**src/rtl/uart_rx_fifo.sv**
```systemverilog
// UART 8N1 receiver with a first-word fall-through byte FIFO and sticky error flags.
// Define UART_RX_PARITY_EN to receive 8E1 frames and report parity errors.
module uart_rx_fifo #(
    parameter int CLK_FREQ   = 50000000,
    parameter int BAUD       = 9600,
    parameter int FIFO_DEPTH = 16
) (
    input  logic                          sys_clk,
    input  logic                          sys_resetn,
    input  logic                          rx,
    input  logic                          rd_en,
    input  logic                          err_clr,
    output logic [7:0]                    rd_data,
    output logic                          rx_valid,
    output logic [$clog2(FIFO_DEPTH):0]   fifo_count,
    output logic                          frame_err,
    output logic                          overrun_err,
    output logic                          parity_err,
    output logic [2:0]                    state_dbg
);

    localparam int CPB  = CLK_FREQ / BAUD;
    localparam int CW   = (CPB > 2) ? $clog2(CPB) : 1;
    localparam int AW   = $clog2(FIFO_DEPTH);
    localparam int CNTW = AW + 1;
    localparam logic [CW-1:0]   BIT_LAST  = CW'(CPB - 1);
    localparam logic [CW-1:0]   HALF_LAST = CW'(CPB / 2 - 1);
    localparam logic [CNTW-1:0] FULL_CNT  = CNTW'(FIFO_DEPTH);

`ifdef UART_RX_PARITY_EN
    typedef enum logic [2:0] {
        S_IDLE = 3'd0, S_START = 3'd1, S_DATA = 3'd2, S_STOP = 3'd3,
        S_WAIT_IDLE = 3'd4, S_PARITY = 3'd5
    } state_t;
`else
    typedef enum logic [2:0] {
        S_IDLE = 3'd0, S_START = 3'd1, S_DATA = 3'd2, S_STOP = 3'd3,
        S_WAIT_IDLE = 3'd4
    } state_t;
`endif

    state_t          state, state_nxt;
    logic            rx_meta, rxs;
    logic [CW-1:0]   cnt, cnt_nxt;
    logic [2:0]      bit_idx, bit_idx_nxt;
    logic [7:0]      shift, shift_nxt;
    logic            push, frame_set, parity_set, byte_ok;

    // Line idles high, so the synchroniser resets to 1 to avoid a false start bit.
    always_ff @(posedge sys_clk or negedge sys_resetn) begin
        if (!sys_resetn) begin
            rx_meta <= 1'b1;
            rxs     <= 1'b1;
        end else begin
            rx_meta <= rx;
            rxs     <= rx_meta;
        end
    end

`ifdef UART_RX_PARITY_EN
    logic par_bad, par_bad_nxt;
    assign byte_ok = !par_bad;
`else
    assign byte_ok = 1'b1;
`endif

    always_ff @(posedge sys_clk or negedge sys_resetn) begin
        if (!sys_resetn) begin
            state   <= S_IDLE;
            cnt     <= '0;
            bit_idx <= '0;
            shift   <= '0;
`ifdef UART_RX_PARITY_EN
            par_bad <= 1'b0;
`endif
        end else begin
            state   <= state_nxt;
            cnt     <= cnt_nxt;
            bit_idx <= bit_idx_nxt;
            shift   <= shift_nxt;
`ifdef UART_RX_PARITY_EN
            par_bad <= par_bad_nxt;
`endif
        end
    end

    always_comb begin
        state_nxt   = state;
        cnt_nxt     = cnt;
        bit_idx_nxt = bit_idx;
        shift_nxt   = shift;
        push        = 1'b0;
        frame_set   = 1'b0;
        parity_set  = 1'b0;
`ifdef UART_RX_PARITY_EN
        par_bad_nxt = par_bad;
`endif
        case (state)
            S_IDLE: begin
                if (!rxs) begin
                    state_nxt = S_START;
                    cnt_nxt   = '0;
                end
            end
            S_START: begin
                if (cnt == HALF_LAST) begin
                    cnt_nxt     = '0;
                    bit_idx_nxt = '0;
                    state_nxt   = rxs ? S_IDLE : S_DATA;
                end else begin
                    cnt_nxt = cnt + 1'b1;
                end
            end
            // Counting a full bit from mid-start lands every sample mid-bit.
            S_DATA: begin
                if (cnt == BIT_LAST) begin
                    cnt_nxt            = '0;
                    shift_nxt[bit_idx] = rxs;
                    bit_idx_nxt        = bit_idx + 3'd1;
                    if (bit_idx == 3'd7) begin
`ifdef UART_RX_PARITY_EN
                        state_nxt = S_PARITY;
`else
                        state_nxt = S_STOP;
`endif
                    end
                end else begin
                    cnt_nxt = cnt + 1'b1;
                end
            end
`ifdef UART_RX_PARITY_EN
            S_PARITY: begin
                if (cnt == BIT_LAST) begin
                    cnt_nxt     = '0;
                    par_bad_nxt = (^shift) ^ rxs;
                    parity_set  = (^shift) ^ rxs;
                    state_nxt   = S_STOP;
                end else begin
                    cnt_nxt = cnt + 1'b1;
                end
            end
`endif
            S_STOP: begin
                if (cnt == BIT_LAST) begin
                    cnt_nxt = '0;
                    if (rxs) begin
                        push      = byte_ok;
                        state_nxt = S_IDLE;
                    end else begin
                        frame_set = 1'b1;
                        state_nxt = S_WAIT_IDLE;
                    end
                end else begin
                    cnt_nxt = cnt + 1'b1;
                end
            end
            S_WAIT_IDLE: begin
                if (rxs) state_nxt = S_IDLE;
            end
            default: state_nxt = S_IDLE;
        endcase
    end

    assign state_dbg = state;

    logic [7:0]      mem [FIFO_DEPTH];
    logic [AW-1:0]   wr_ptr, rd_ptr, rd_ptr_nxt;
    logic [CNTW-1:0] count, count_nxt;
    logic            do_pop, do_push, overrun_set;

    assign do_pop      = rd_en && (count != '0);
    assign do_push     = push && ((count != FULL_CNT) || do_pop);
    assign overrun_set = push && (count == FULL_CNT) && !do_pop;
    assign rd_ptr_nxt  = do_pop ? rd_ptr + AW'(1) : rd_ptr;

    always_comb begin
        count_nxt = count;
        if (do_push && !do_pop)      count_nxt = count + 1'b1;
        else if (do_pop && !do_push) count_nxt = count - 1'b1;
    end

    always_ff @(posedge sys_clk) begin
        if (do_push) mem[wr_ptr] <= shift;
    end

    // rd_data is registered so it resets to 0 and holds when the FIFO drains.
    always_ff @(posedge sys_clk or negedge sys_resetn) begin
        if (!sys_resetn) begin
            wr_ptr  <= '0;
            rd_ptr  <= '0;
            count   <= '0;
            rd_data <= 8'h00;
        end else begin
            if (do_push) wr_ptr <= wr_ptr + AW'(1);
            rd_ptr <= rd_ptr_nxt;
            count  <= count_nxt;
            if (count_nxt != '0)
                rd_data <= (do_push && (wr_ptr == rd_ptr_nxt)) ? shift : mem[rd_ptr_nxt];
        end
    end

    assign rx_valid   = (count != '0);
    assign fifo_count = count;

    // A new error event in the same cycle as err_clr keeps the flag set.
    always_ff @(posedge sys_clk or negedge sys_resetn) begin
        if (!sys_resetn) begin
            frame_err   <= 1'b0;
            overrun_err <= 1'b0;
        end else begin
            frame_err   <= frame_set   | (frame_err   & ~err_clr);
            overrun_err <= overrun_set | (overrun_err & ~err_clr);
        end
    end

`ifdef UART_RX_PARITY_EN
    always_ff @(posedge sys_clk or negedge sys_resetn) begin
        if (!sys_resetn) parity_err <= 1'b0;
        else             parity_err <= parity_set | (parity_err & ~err_clr);
    end
`else
    assign parity_err = 1'b0;
`endif

endmodule

```
**config.mk**
```make
export PLATFORM = asap7
export DESIGN_NAME = uart_rx_fifo
export DESIGN_NICKNAME = d
export VERILOG_FILES = /design/src/rtl/uart_rx_fifo.sv
export SDC_FILE = /design/constraint.sdc
export NUM_CORES = 1
export LEC_CHECK = 0
export BUFFER_PORTS_ARGS = -buffer_cell BUFx2_ASAP7_75t_R
export CAP_MARGIN = 20
export CORE_MARGIN = 1
export CORE_UTILIZATION = 36
export CORNER = TC
export DETAILED_ROUTE_END_ITERATION = 8
export PLACE_DENSITY = 0.56
export SYNTH_ARGS = -nofsm -noshare
export SYNTH_HDL_FRONTEND = slang
export SYNTH_SLANG_ARGS = --single-unit
```
**constraint.sdc**
```tcl
# times in ps, capacitances in fF
create_clock -name sys_clk -period 550 [get_ports sys_clk]
set_clock_uncertainty 10 [all_clocks]
set_input_delay 27.5 -clock sys_clk [delete_from_list [all_inputs] [get_ports sys_clk]]
set_output_delay 27.5 -clock sys_clk [all_outputs]
set_load 3 [all_outputs]
```
==> results of run 1 <==
## cell families after synthesis
kind of cell	share of synthesized area (%)
AO/OA/AOI/OAI	22.4
XOR/XNOR	1.85
buffers and inverters	6.82
flip-flops	41.1
other	0.0630
AND/OR/NAND/NOR	27.8
## metrics by stage
step / std cells / total power, mW / worst slack (ps)
global placement: 1211 / 0.831 / 86.9
CTS: 1260 / 1.14 / 75.3
floorplan: 1098 / 0.776 / 113
finish: 1260 / 1.14 / 71.3
global route: 1260 / 1.17 / 60.8
detailed placement: 1211 / 0.832 / 83.6
## cell type report
type                    instances  area, µm²
tie cells                      53       2.32
clock inverters                12       1.75
inverters                      82       3.62
clock buffers                  20       3.85
multi-input cells             710       72.2
well taps                     144       4.20
fillers                      1857        231
repair buffers                 59       4.64
flip-flops and latches        180       57.0
## registers in the layout (all words and copies together) (netlist names), 3 cells and up
register,cells
bit_idx,3
cnt,13
rd_ptr,4
shift,8
wr_ptr,4
rd_data,8
fifo_count,5
mem,128
state_dbg,3
## timing repair
action                                 in CTS  in global routing
setup buffers                               0                  0
endpoints found under the hold margin      23                  0
hold buffers                               17                  0
## per-layer routing
layer | vias up | share of wire (%)
M3 | 425 | 48
M6 | 0 | 0
M2 | 5374 | 44
M1 | 3637 | -
M4 | 38 | 6.7
M5 | 0 | 1.4
M7 | - | 0
## worst max-delay path by stage
stage | to | cells past startpoint
final | rd_data[4]$_DFFE_PN0P_ | 8
after global routing | rd_data[1]$_DFFE_PN0P_ | 8
after CTS | rd_data[6]$_DFFE_PN0P_ | 8
after detailed placement | rd_data[6]$_DFFE_PN0P_ | 8
after global placement | rd_data[2]$_DFFE_PN0P_ | 8
after floorplan | rd_data[0]$_DFFE_PN0P_ | 10
## cells in the mapped netlist, types with 7 or more instances
cell           n
DFFHQNx1     128
AND2x2       118
AOI21x1      112
AND3x1        86
INVx1         80
NAND2x1       72
BUFx2         59
DFFASRHQNx1   52
AO21x1        45
OA21x2        43
NOR2x1        35
OR4x1         31
OA211x2       21
OR2x2         21
OR3x1         19
AND4x1        18
AOI22x1       16
OAI21x1       14
XNOR2x2       14
AO22x2         8
AOI211x1       7
## worst max-delay path, delay by kind of cell (launching register included)
family | cells | cell delay (ps)
and+or+nand+nor | 5 | 243
DFF | 1 | 76
AOI/OAI and AO/OA | 3 | 123
## power by group
part / switching, mW / internal [mW] / total [mW]
clock: 0.160 / 0.156 / 0.316
combinational: 0.247 / 0.174 / 0.422
sequential: 0.0162 / 0.384 / 0.400
==> results.ini, run 1 <==
[global_route]
grt_usage_pct = 8.30
grt.busiest_layer = M2
grt_max_degree = 46
grtUsagem3_pct = 16.1
grt_overflow = 0
use_m4_pct = 1.72
grt_pass1_wl_mm = 4.76
grt_pass1_vias = 8283
grtUsagem2_pct = 20.9

[setup_path]
critPathLaunch = cnt[0]$_DFFE_PN0P_
start_kind = register
r2r_cells = 8
endpoint_kind = register
rrSetupSlack_ps = 71
crit_type = register to register
required_ps = 608
cp_max_fo = 9
crit_path_max_incr_delay_ps = 76
r2r-end = rd_data[4]$_DFFE_PN0P_
path_cells = OR2x6 > OR5x1 > OR5x1 > OR4x1 > OA211x2 > AO21x1 > NOR2x2 > AO22x2
crit_arrival_ps = 537
r2r_start = cnt[0]$_DFFE_PN0P_
cp_common_cell = OR5x1
cp_slowest_cell = DFFASRHQNx1

[detailed_routing]
wl_per_cell_um = 2.48
drt-initial-drc-count = 207
ant_nets = 0
drt-total-wl_mm = 3.12
viasPerCell = 7.52
drc = 0
dr.pass1.iters = 4
wl_m4_um = 210
m2_length_mm = 1.36
wl_m3_mm = 1.50
num_vias = 9474

[logic_synthesis]
yosysSeqAreaShare_pct = 41.1
synth_area_per_cell_um2 = 0.133
postSynthCellCount = 1047
synth_area_um2 = 139
synth-async-reset-ratio_pct = 28.9
yosys.area.top_type_share_pct = 26.9
synth-seq-cells = 180
synth_warnings = 1
synthDistinctLibCells = 43
yosysTopAreaCell = DFFHQNx1
ys.flop_type = DFFHQNx1
netlist_top_cells_area = DFFHQNx1 (27%), DFFASRHQNx1 (14%), AOI21x1 (9.4%), AND2x2 (7.4%), AND3x1 (5.4%)

[cts]
clk_pin_slew_ps = 19
ctsResizeCount = 0
h-tree-depth = 4
cts_sinks = 180
cts_tree = built
cts-root-buf = BUFx4
cts.path.max_buffers = 2
cts_buffers = 17
clock_latency_ps = 89

[placed_design]
placed_area_um2 = 143
dp_hpwl_mm = 2.20
gp_congestion = 0.568
port_buffers = 23

[finish]
layout_commonest_cell = DFFHQNx1
diodes = 0
layout.nets = 1108
syn_to_final_growth_pct = 7.80
drive_gt1_share_pct = 29.5
finalCoreUtilization_pct = 39.3
final_cell_mix = DFFHQNx1 (128), AND2x2 (118), AOI21x1 (112)
stdcell_area_um2 = 150

[power]
leakage_nw = 141
ir_drop_mv = 2.86
power_density_mw_per_mm2 = 7600

[sta]
worst-slew-pin-transition_ps = 157
min_period_ps = 479
tns_ps = 0
hold_viol_final = 0
maxSlewHeadroom_pct = 51.0
timing.final.crit_share_pct = 87.0
fmax_mhz = 2090
rsz0062_at_grt = no
worst_hold_slack_ps = 4.98
drv_slew = 0
setup-violations-final = 0

[floorplan]
ios = 25
core_area_um2 = 381
dieArea_um2 = 468
num_rows = 72
initial_core_util_pct = 36.4
dieHeight_um = 21.6
die_w_um = 21.6

[run_status]
outcome = complete, no violations

[min_path]
min_path_type = input pin to asynchronous set/reset pin

[flow_run]
drv_cap = 0

Power figures use the tool's default switching activity.
==> run 2, diff against run 1 <==
- CELL_PAD_IN_SITES_DETAIL_PLACEMENT: default -> 2
- CELL_PAD_IN_SITES_GLOBAL_PLACEMENT: default -> 2
- PLACE_DENSITY: 0.56 -> 0.74
==> run 2 against run 1 <==
Register-to-register slack lost 4 ps; power grew 5.2%; die area is the same; fmax shrank 0.88%.
==> results.ini, run 2 (synthesis gave the netlist of run 1 again) <==
[sta]
setup_slack_ps = 67.1  ; -4.27 ps
min_period_ps = 483  ; +4.27 ps
fmax_mhz = 2070  ; -0.88%
rsz0062_at_grt = no
timing.final.crit_share_pct = 87.8  ; +0.78 points
worst_hold_slack_ps = 4.28  ; -0.702 ps
hold_viol_final = 0  ; unchanged
drv_slew = 0  ; unchanged
setup-violations-final = 0  ; unchanged
maxSlewHeadroom_pct = 28.9  ; -22 points
tns_ps = 0  ; unchanged
worst-slew-pin-transition_ps = 228  ; +70.7 ps

[cts]
clock_latency_ps = 90  ; about the same
cts_tree = built
cts_buffers = 17  ; unchanged
cts_sinks = 180  ; unchanged
ctsResizeCount = 0  ; unchanged
clk_pin_slew_ps = 20  ; about the same
h-tree-depth = 4  ; unchanged
cts-root-buf = BUFx4
cts.path.max_buffers = 2  ; unchanged

[flow_run]
drv_cap = 0  ; unchanged

[detailed_routing]
viasPerCell = 7.69  ; +2.3%
num_vias = 9691  ; +2.3%
drt-total-wl_mm = 3.42  ; +9.5%
drc = 0  ; unchanged
wl_per_cell_um = 2.71  ; +9.5%
dr.pass1.iters = 3  ; -1
ant_nets = 0  ; unchanged
drt-initial-drc-count = 183  ; -12%

[placed_design]
dp_hpwl_mm = 2.43  ; +11%
dp_slack_ps = 78.0  ; -5.61 ps
port_buffers = 23  ; unchanged
placed_area_um2 = 143  ; about the same
gp_congestion = 0.573  ; +1.0%
placedCellCount = 1210  ; -0.083%

[setup_path]
critPathTopFamily = simple AND/OR/NAND/NOR gates
crit_type = register to register
cp_max_fo = 16  ; +7
endpoint_kind = register
crit_path_max_incr_delay_ps = 92  ; +16 ps
rrSetupSlack_ps = 67  ; -4 ps
path_cells = AND5x2 > OR3x2 > XNOR2x2 > INVx1 > AND2x4 > AOI22x1 > OA211x2 > OR3x1 > AO22x2
required_ps = 620  ; +12 ps
start_kind = register
critPathBufInv = 1  ; +1
cp_slowest_cell = DFFASRHQNx1
crit_arrival_ps = 553  ; +17 ps

[floorplan]
die_w_um = 21.6  ; unchanged
ios = 25  ; unchanged
dieHeight_um = 21.6  ; unchanged
num_rows = 72  ; unchanged
core_area_um2 = 381  ; unchanged
initial_core_util_pct = 36.4  ; unchanged
dieArea_um2 = 468  ; unchanged

[finish]
top_regs = mem: 128 flops, cnt: 13 flops
drive_gt1_share_pct = 29.5  ; unchanged
final_cell_mix = DFFHQNx1 (128), AND2x2 (118), AOI21x1 (112)
stdcell_area_um2 = 151  ; +0.66%
fillerInstances = 2247  ; +21%
layout.nets = 1108  ; unchanged
diodes = 0  ; unchanged
top_register = mem
largest_reg_flops = 128  ; unchanged
layout_commonest_cell = DFFHQNx1
stdcell_count = 1260  ; unchanged
syn_to_final_growth_pct = 8.51

[global_route]
grt_usage_pct = 9.10  ; +0.80 points
grt_overflow = 0  ; unchanged
grt_pass1_wl_mm = 5.21  ; +9.5%
grt_max_degree = 50  ; +8.7%
grt_pass1_vias = 9115  ; +10%

[power]
ir_drop_mv = 2.76  ; -3.6%
leakage_nw = 143  ; +1.4%
power_density_mw_per_mm2 = 7950  ; +4.5%

[min_path]
min_path_type = input pin to asynchronous set/reset pin

[run_status]
outcome = complete, no violations

-- run 2: worst paths after layout --
path	from	end	depth (start not counted)
min in group sys_clk	rx	rx_meta$_DFF_PN1_	6
max in group asynchronous	sys_resetn	state_dbg[0]$_DFFE_PN0P_	6
min reg2reg	rx_meta$_DFF_PN1_	rxs$_DFF_PN1_	1
max	fifo_count[1]$_DFF_PN0_	rd_data[7]$_DFFE_PN0P_	9
min	sys_resetn	cnt[10]$_DFFE_PN0P_	5
max reg2reg	fifo_count[1]$_DFF_PN0_	rd_data[7]$_DFFE_PN0P_	9
-- run 2: cell type report --
cell class | instances | area (µm²) | share of cell area [%]
well taps | 144 | 4.20 | 2.79
flip-flops and latches | 180 | 57.0 | 37.9
inverters | 82 | 3.62 | 2.40
repair buffers | 59 | 4.62 | 3.07
multi-input cells | 710 | 72.2 | 47.9
clock buffers | 23 | 5.31 | 3.52
tie cells | 53 | 2.32 | 1.54
clock inverters | 9 | 1.30 | 0.862
-- run 2: worst min-delay path, stage by stage --
cell and delay [ps]:
BUFx2 13, BUFx2 16, BUFx2 15, BUFx2 16, BUFx3 56
-- run 2: repair_timing --
| action | CTS | global route |
|---|---|---|
| setup buffers | 0 | 0 |
| hold endpoints to repair | 56 | 0 |
| hold buffers | 18 | 0 |
-- run 2: power breakdown --
group          switching (mW)  leakage (nW)  internal, mW
sequential             0.0244          35.5         0.384
combinational           0.240          98.2         0.173
clock                   0.162          9.18         0.214
total                   0.426           143         0.770
-- run 2: stage by stage --
step | utilization, % | power (mW)
floorplan | - | 0.776
global placement | 37.4 | 0.831
detailed placement | 37.4 | 0.831
CTS | 39.5 | 1.20
global route | 39.5 | 1.23
finish | 39.5 | 1.20
-- run 2: per-layer routing --
metal  routed length [µm]  up-vias  track usage (%)
M7                      0        -                0
M6                      0        0                0
M5                     58        0             2.00
M4                    181       45             1.47
M3                   1680      338             18.3
M2                   1500     5671             22.5
M1                      -     3637                -
==> run 3, diff against run 2 <==
- clock period: 550 -> 500 ps (I/O delays scaled with it)
==> run 3 against run 2 <==
Register-to-register slack got worse by 43 ps; fmax increased by 1.5%; clock power decreased by 3%; via count decreased by 1.4%; power increased by 7.1%; non-clock buffer count increased by 12; largest cell class unchanged.
==> results.ini, run 3 (synthesis gave the netlist of run 1 again) <==
[sta]
min_period_ps = 476  ; -7.28 ps
setup-violations-final = 0  ; unchanged
rsz0062_at_grt = no
worst_hold_slack_ps = 2.84  ; -1.44 ps
tns_ps = 0  ; unchanged
maxSlewHeadroom_pct = 41.0  ; +12 points
hold_viol_final = 0  ; unchanged
timing.final.crit_share_pct = 95.1  ; +7.3 points
setup_slack_ps = 24.4  ; -42.7 ps
drv_slew = 0  ; unchanged
fmax_mhz = 2100  ; +1.5%
worst-slew-pin-transition_ps = 189  ; -38.8 ps

[cts]
cts_sinks = 180  ; unchanged
h-tree-depth = 4  ; unchanged
cts_tree = built
cts_buffers = 17  ; unchanged
ctsResizeCount = 0  ; unchanged
cts-root-buf = BUFx4
clock_latency_ps = 91  ; about the same
cts.path.max_buffers = 2  ; unchanged
clk_pin_slew_ps = 18  ; -2 ps

[detailed_routing]
num_vias = 9560  ; -1.4%
drt-initial-drc-count = 203  ; +11%
ant_nets = 0  ; unchanged
wl_per_cell_um = 2.66  ; -1.8%
drc = 0  ; unchanged
viasPerCell = 7.52  ; -2.3%
drt-total-wl_mm = 3.39  ; -0.88%
dr.pass1.iters = 3  ; unchanged

[power]
p_sw_mw = 0.472  ; +11%
pwr-share-comb_pct = 37.7  ; +3.2 points
intPower_mw = 0.810  ; +5.1%
leakage_nw = 143  ; +0.33%
power_density_mw_per_mm2 = 8520  ; +7.2%
p_seq_share_pct = 33.9  ; -0.2 points
clockPowerShare_pct = 28.4  ; -3.0 points
ir_drop_mv = 3.24  ; +17%
switching_share_pct = 36.8  ; +1.2 points

[global_route]
grt_usage_pct = 9.11  ; +0.012 points
grt_overflow = 0  ; unchanged
grt_pass1_wl_mm = 5.22  ; +0.15%
grt_max_degree = 41  ; -18%
grt_pass1_vias = 9047  ; -0.75%

[setup_path]
required_ps = 557  ; -63 ps
cp_max_fo = 9  ; -7
r2r-end = rd_data[1]$_DFFE_PN0P_
r2r_cells = 8  ; -1
crit_type = register to register
crit_arrival_ps = 533  ; -21 ps
start_kind = register
critPathLaunch = cnt[0]$_DFFE_PN0P_
r2r_start = cnt[0]$_DFFE_PN0P_
rrSetupSlack_ps = 24  ; -43 ps
endpoint_kind = register

[floorplan]
num_rows = 72  ; unchanged
ios = 25  ; unchanged
dieHeight_um = 21.6  ; unchanged
initial_core_util_pct = 36.4  ; unchanged
core_area_um2 = 381  ; unchanged
dieArea_um2 = 468  ; unchanged
die_w_um = 21.6  ; unchanged

[finish]
drive_gt1_share_pct = 30.2  ; +0.75 points
layout.nets = 1120  ; +1.1%
top_regs = mem: 128 flops, cnt: 13 flops
syn_to_final_growth_pct = 8.35
stdcell_count = 1272  ; +0.95%
layout_commonest_cell = DFFHQNx1
largest_reg_flops = 128  ; unchanged
diodes = 0  ; unchanged
top_register = mem
final_cell_mix = DFFHQNx1 (128), AND2x2 (118), AOI21x1 (112)

[run_status]
outcome = complete, no violations

[placed_design]
placedCellCount = 1223  ; +1.1%
dp_slack_ps = 33.6  ; -44.3 ps
port_buffers = 23  ; unchanged
dp_hpwl_mm = 2.40  ; -1.3%
gp_congestion = 0.573  ; -0.12%

[flow_run]
drv_cap = 0  ; unchanged

[min_path]
min_path_type = input pin to asynchronous set/reset pin

==> run 3: per-stage QoR <==
step	area [µm²]	power (mW)	utilization, %
after floorplan	141	0.854	-
after global placement	144	0.930	37.7
after detailed placement	144	0.931	37.7
after CTS	150	1.29	39.5
after global routing	150	1.32	39.5
final	150	1.28	39.5
==> run 3: power groups by stage <==
stage | registers [mW] | clock network [mW] | logic [mW]
after floorplan | 0.443 | 0 | 0.410
after global placement | 0.447 | 0 | 0.483
after detailed placement | 0.448 | 0 | 0.483
after CTS | 0.435 | 0.368 | 0.486
after global routing | 0.435 | 0.381 | 0.506
final | 0.434 | 0.364 | 0.483
==> run 3: layout make-up <==
cell class	count	area, µm²
multi-input cells	710	72.2
clock buffers	20	4.18
flip-flops and latches	180	57.0
tie cells	53	2.32
clock inverters	12	1.14
repair buffers	71	5.69
well taps	144	4.20
inverters	82	3.62
fillers	2267	231
==> run 3: how the worst max path moves through the flow <==
stage          depth (start not counted)                endpoint  slack, ps
2_1_floorplan                         10  rd_data[0]$_DFFE_PN0P_         63
3_3_place_gp                           8  rd_data[3]$_DFFE_PN0P_         41
3_5_place_dp                           8  rd_data[1]$_DFFE_PN0P_         34
4_1_cts                                8  rd_data[1]$_DFFE_PN0P_         25
5_1_grt                                8  rd_data[1]$_DFFE_PN0P_         11
6_report                               8  rd_data[1]$_DFFE_PN0P_         24
==> run 3: timing repair <==
item,CTS,global route
setup buffers,0,0
endpoints found under the hold margin,56,0
hold buffers,17,0
==> run 3: critical path, stage by stage, from the launching register on <==
cell         delay (ps)
DFFASRHQNx1          75
OR2x6                39
OR5x1                54
OR5x1                69
OR4x1                43
OA211x2              39
AO21x1               51
NOR2x2               36
AO22x2               32
==> run 3: layer usage <==
| layer | track usage (%) | wire length [µm] | vias up | part of all wire [%] |
|---|---|---|---|---|
| M1 | - | - | 3661 | - |
| M2 | 22.9 | 1550 | 5578 | 46 |
| M3 | 18.0 | 1650 | 281 | 49 |
| M4 | 1.82 | 156 | 40 | 4.6 |
| M5 | 1.65 | 41 | 0 | 1.2 |
| M6 | 0 | 0 | 0 | 0 |
| M7 | 0 | 0 | - | 0 |
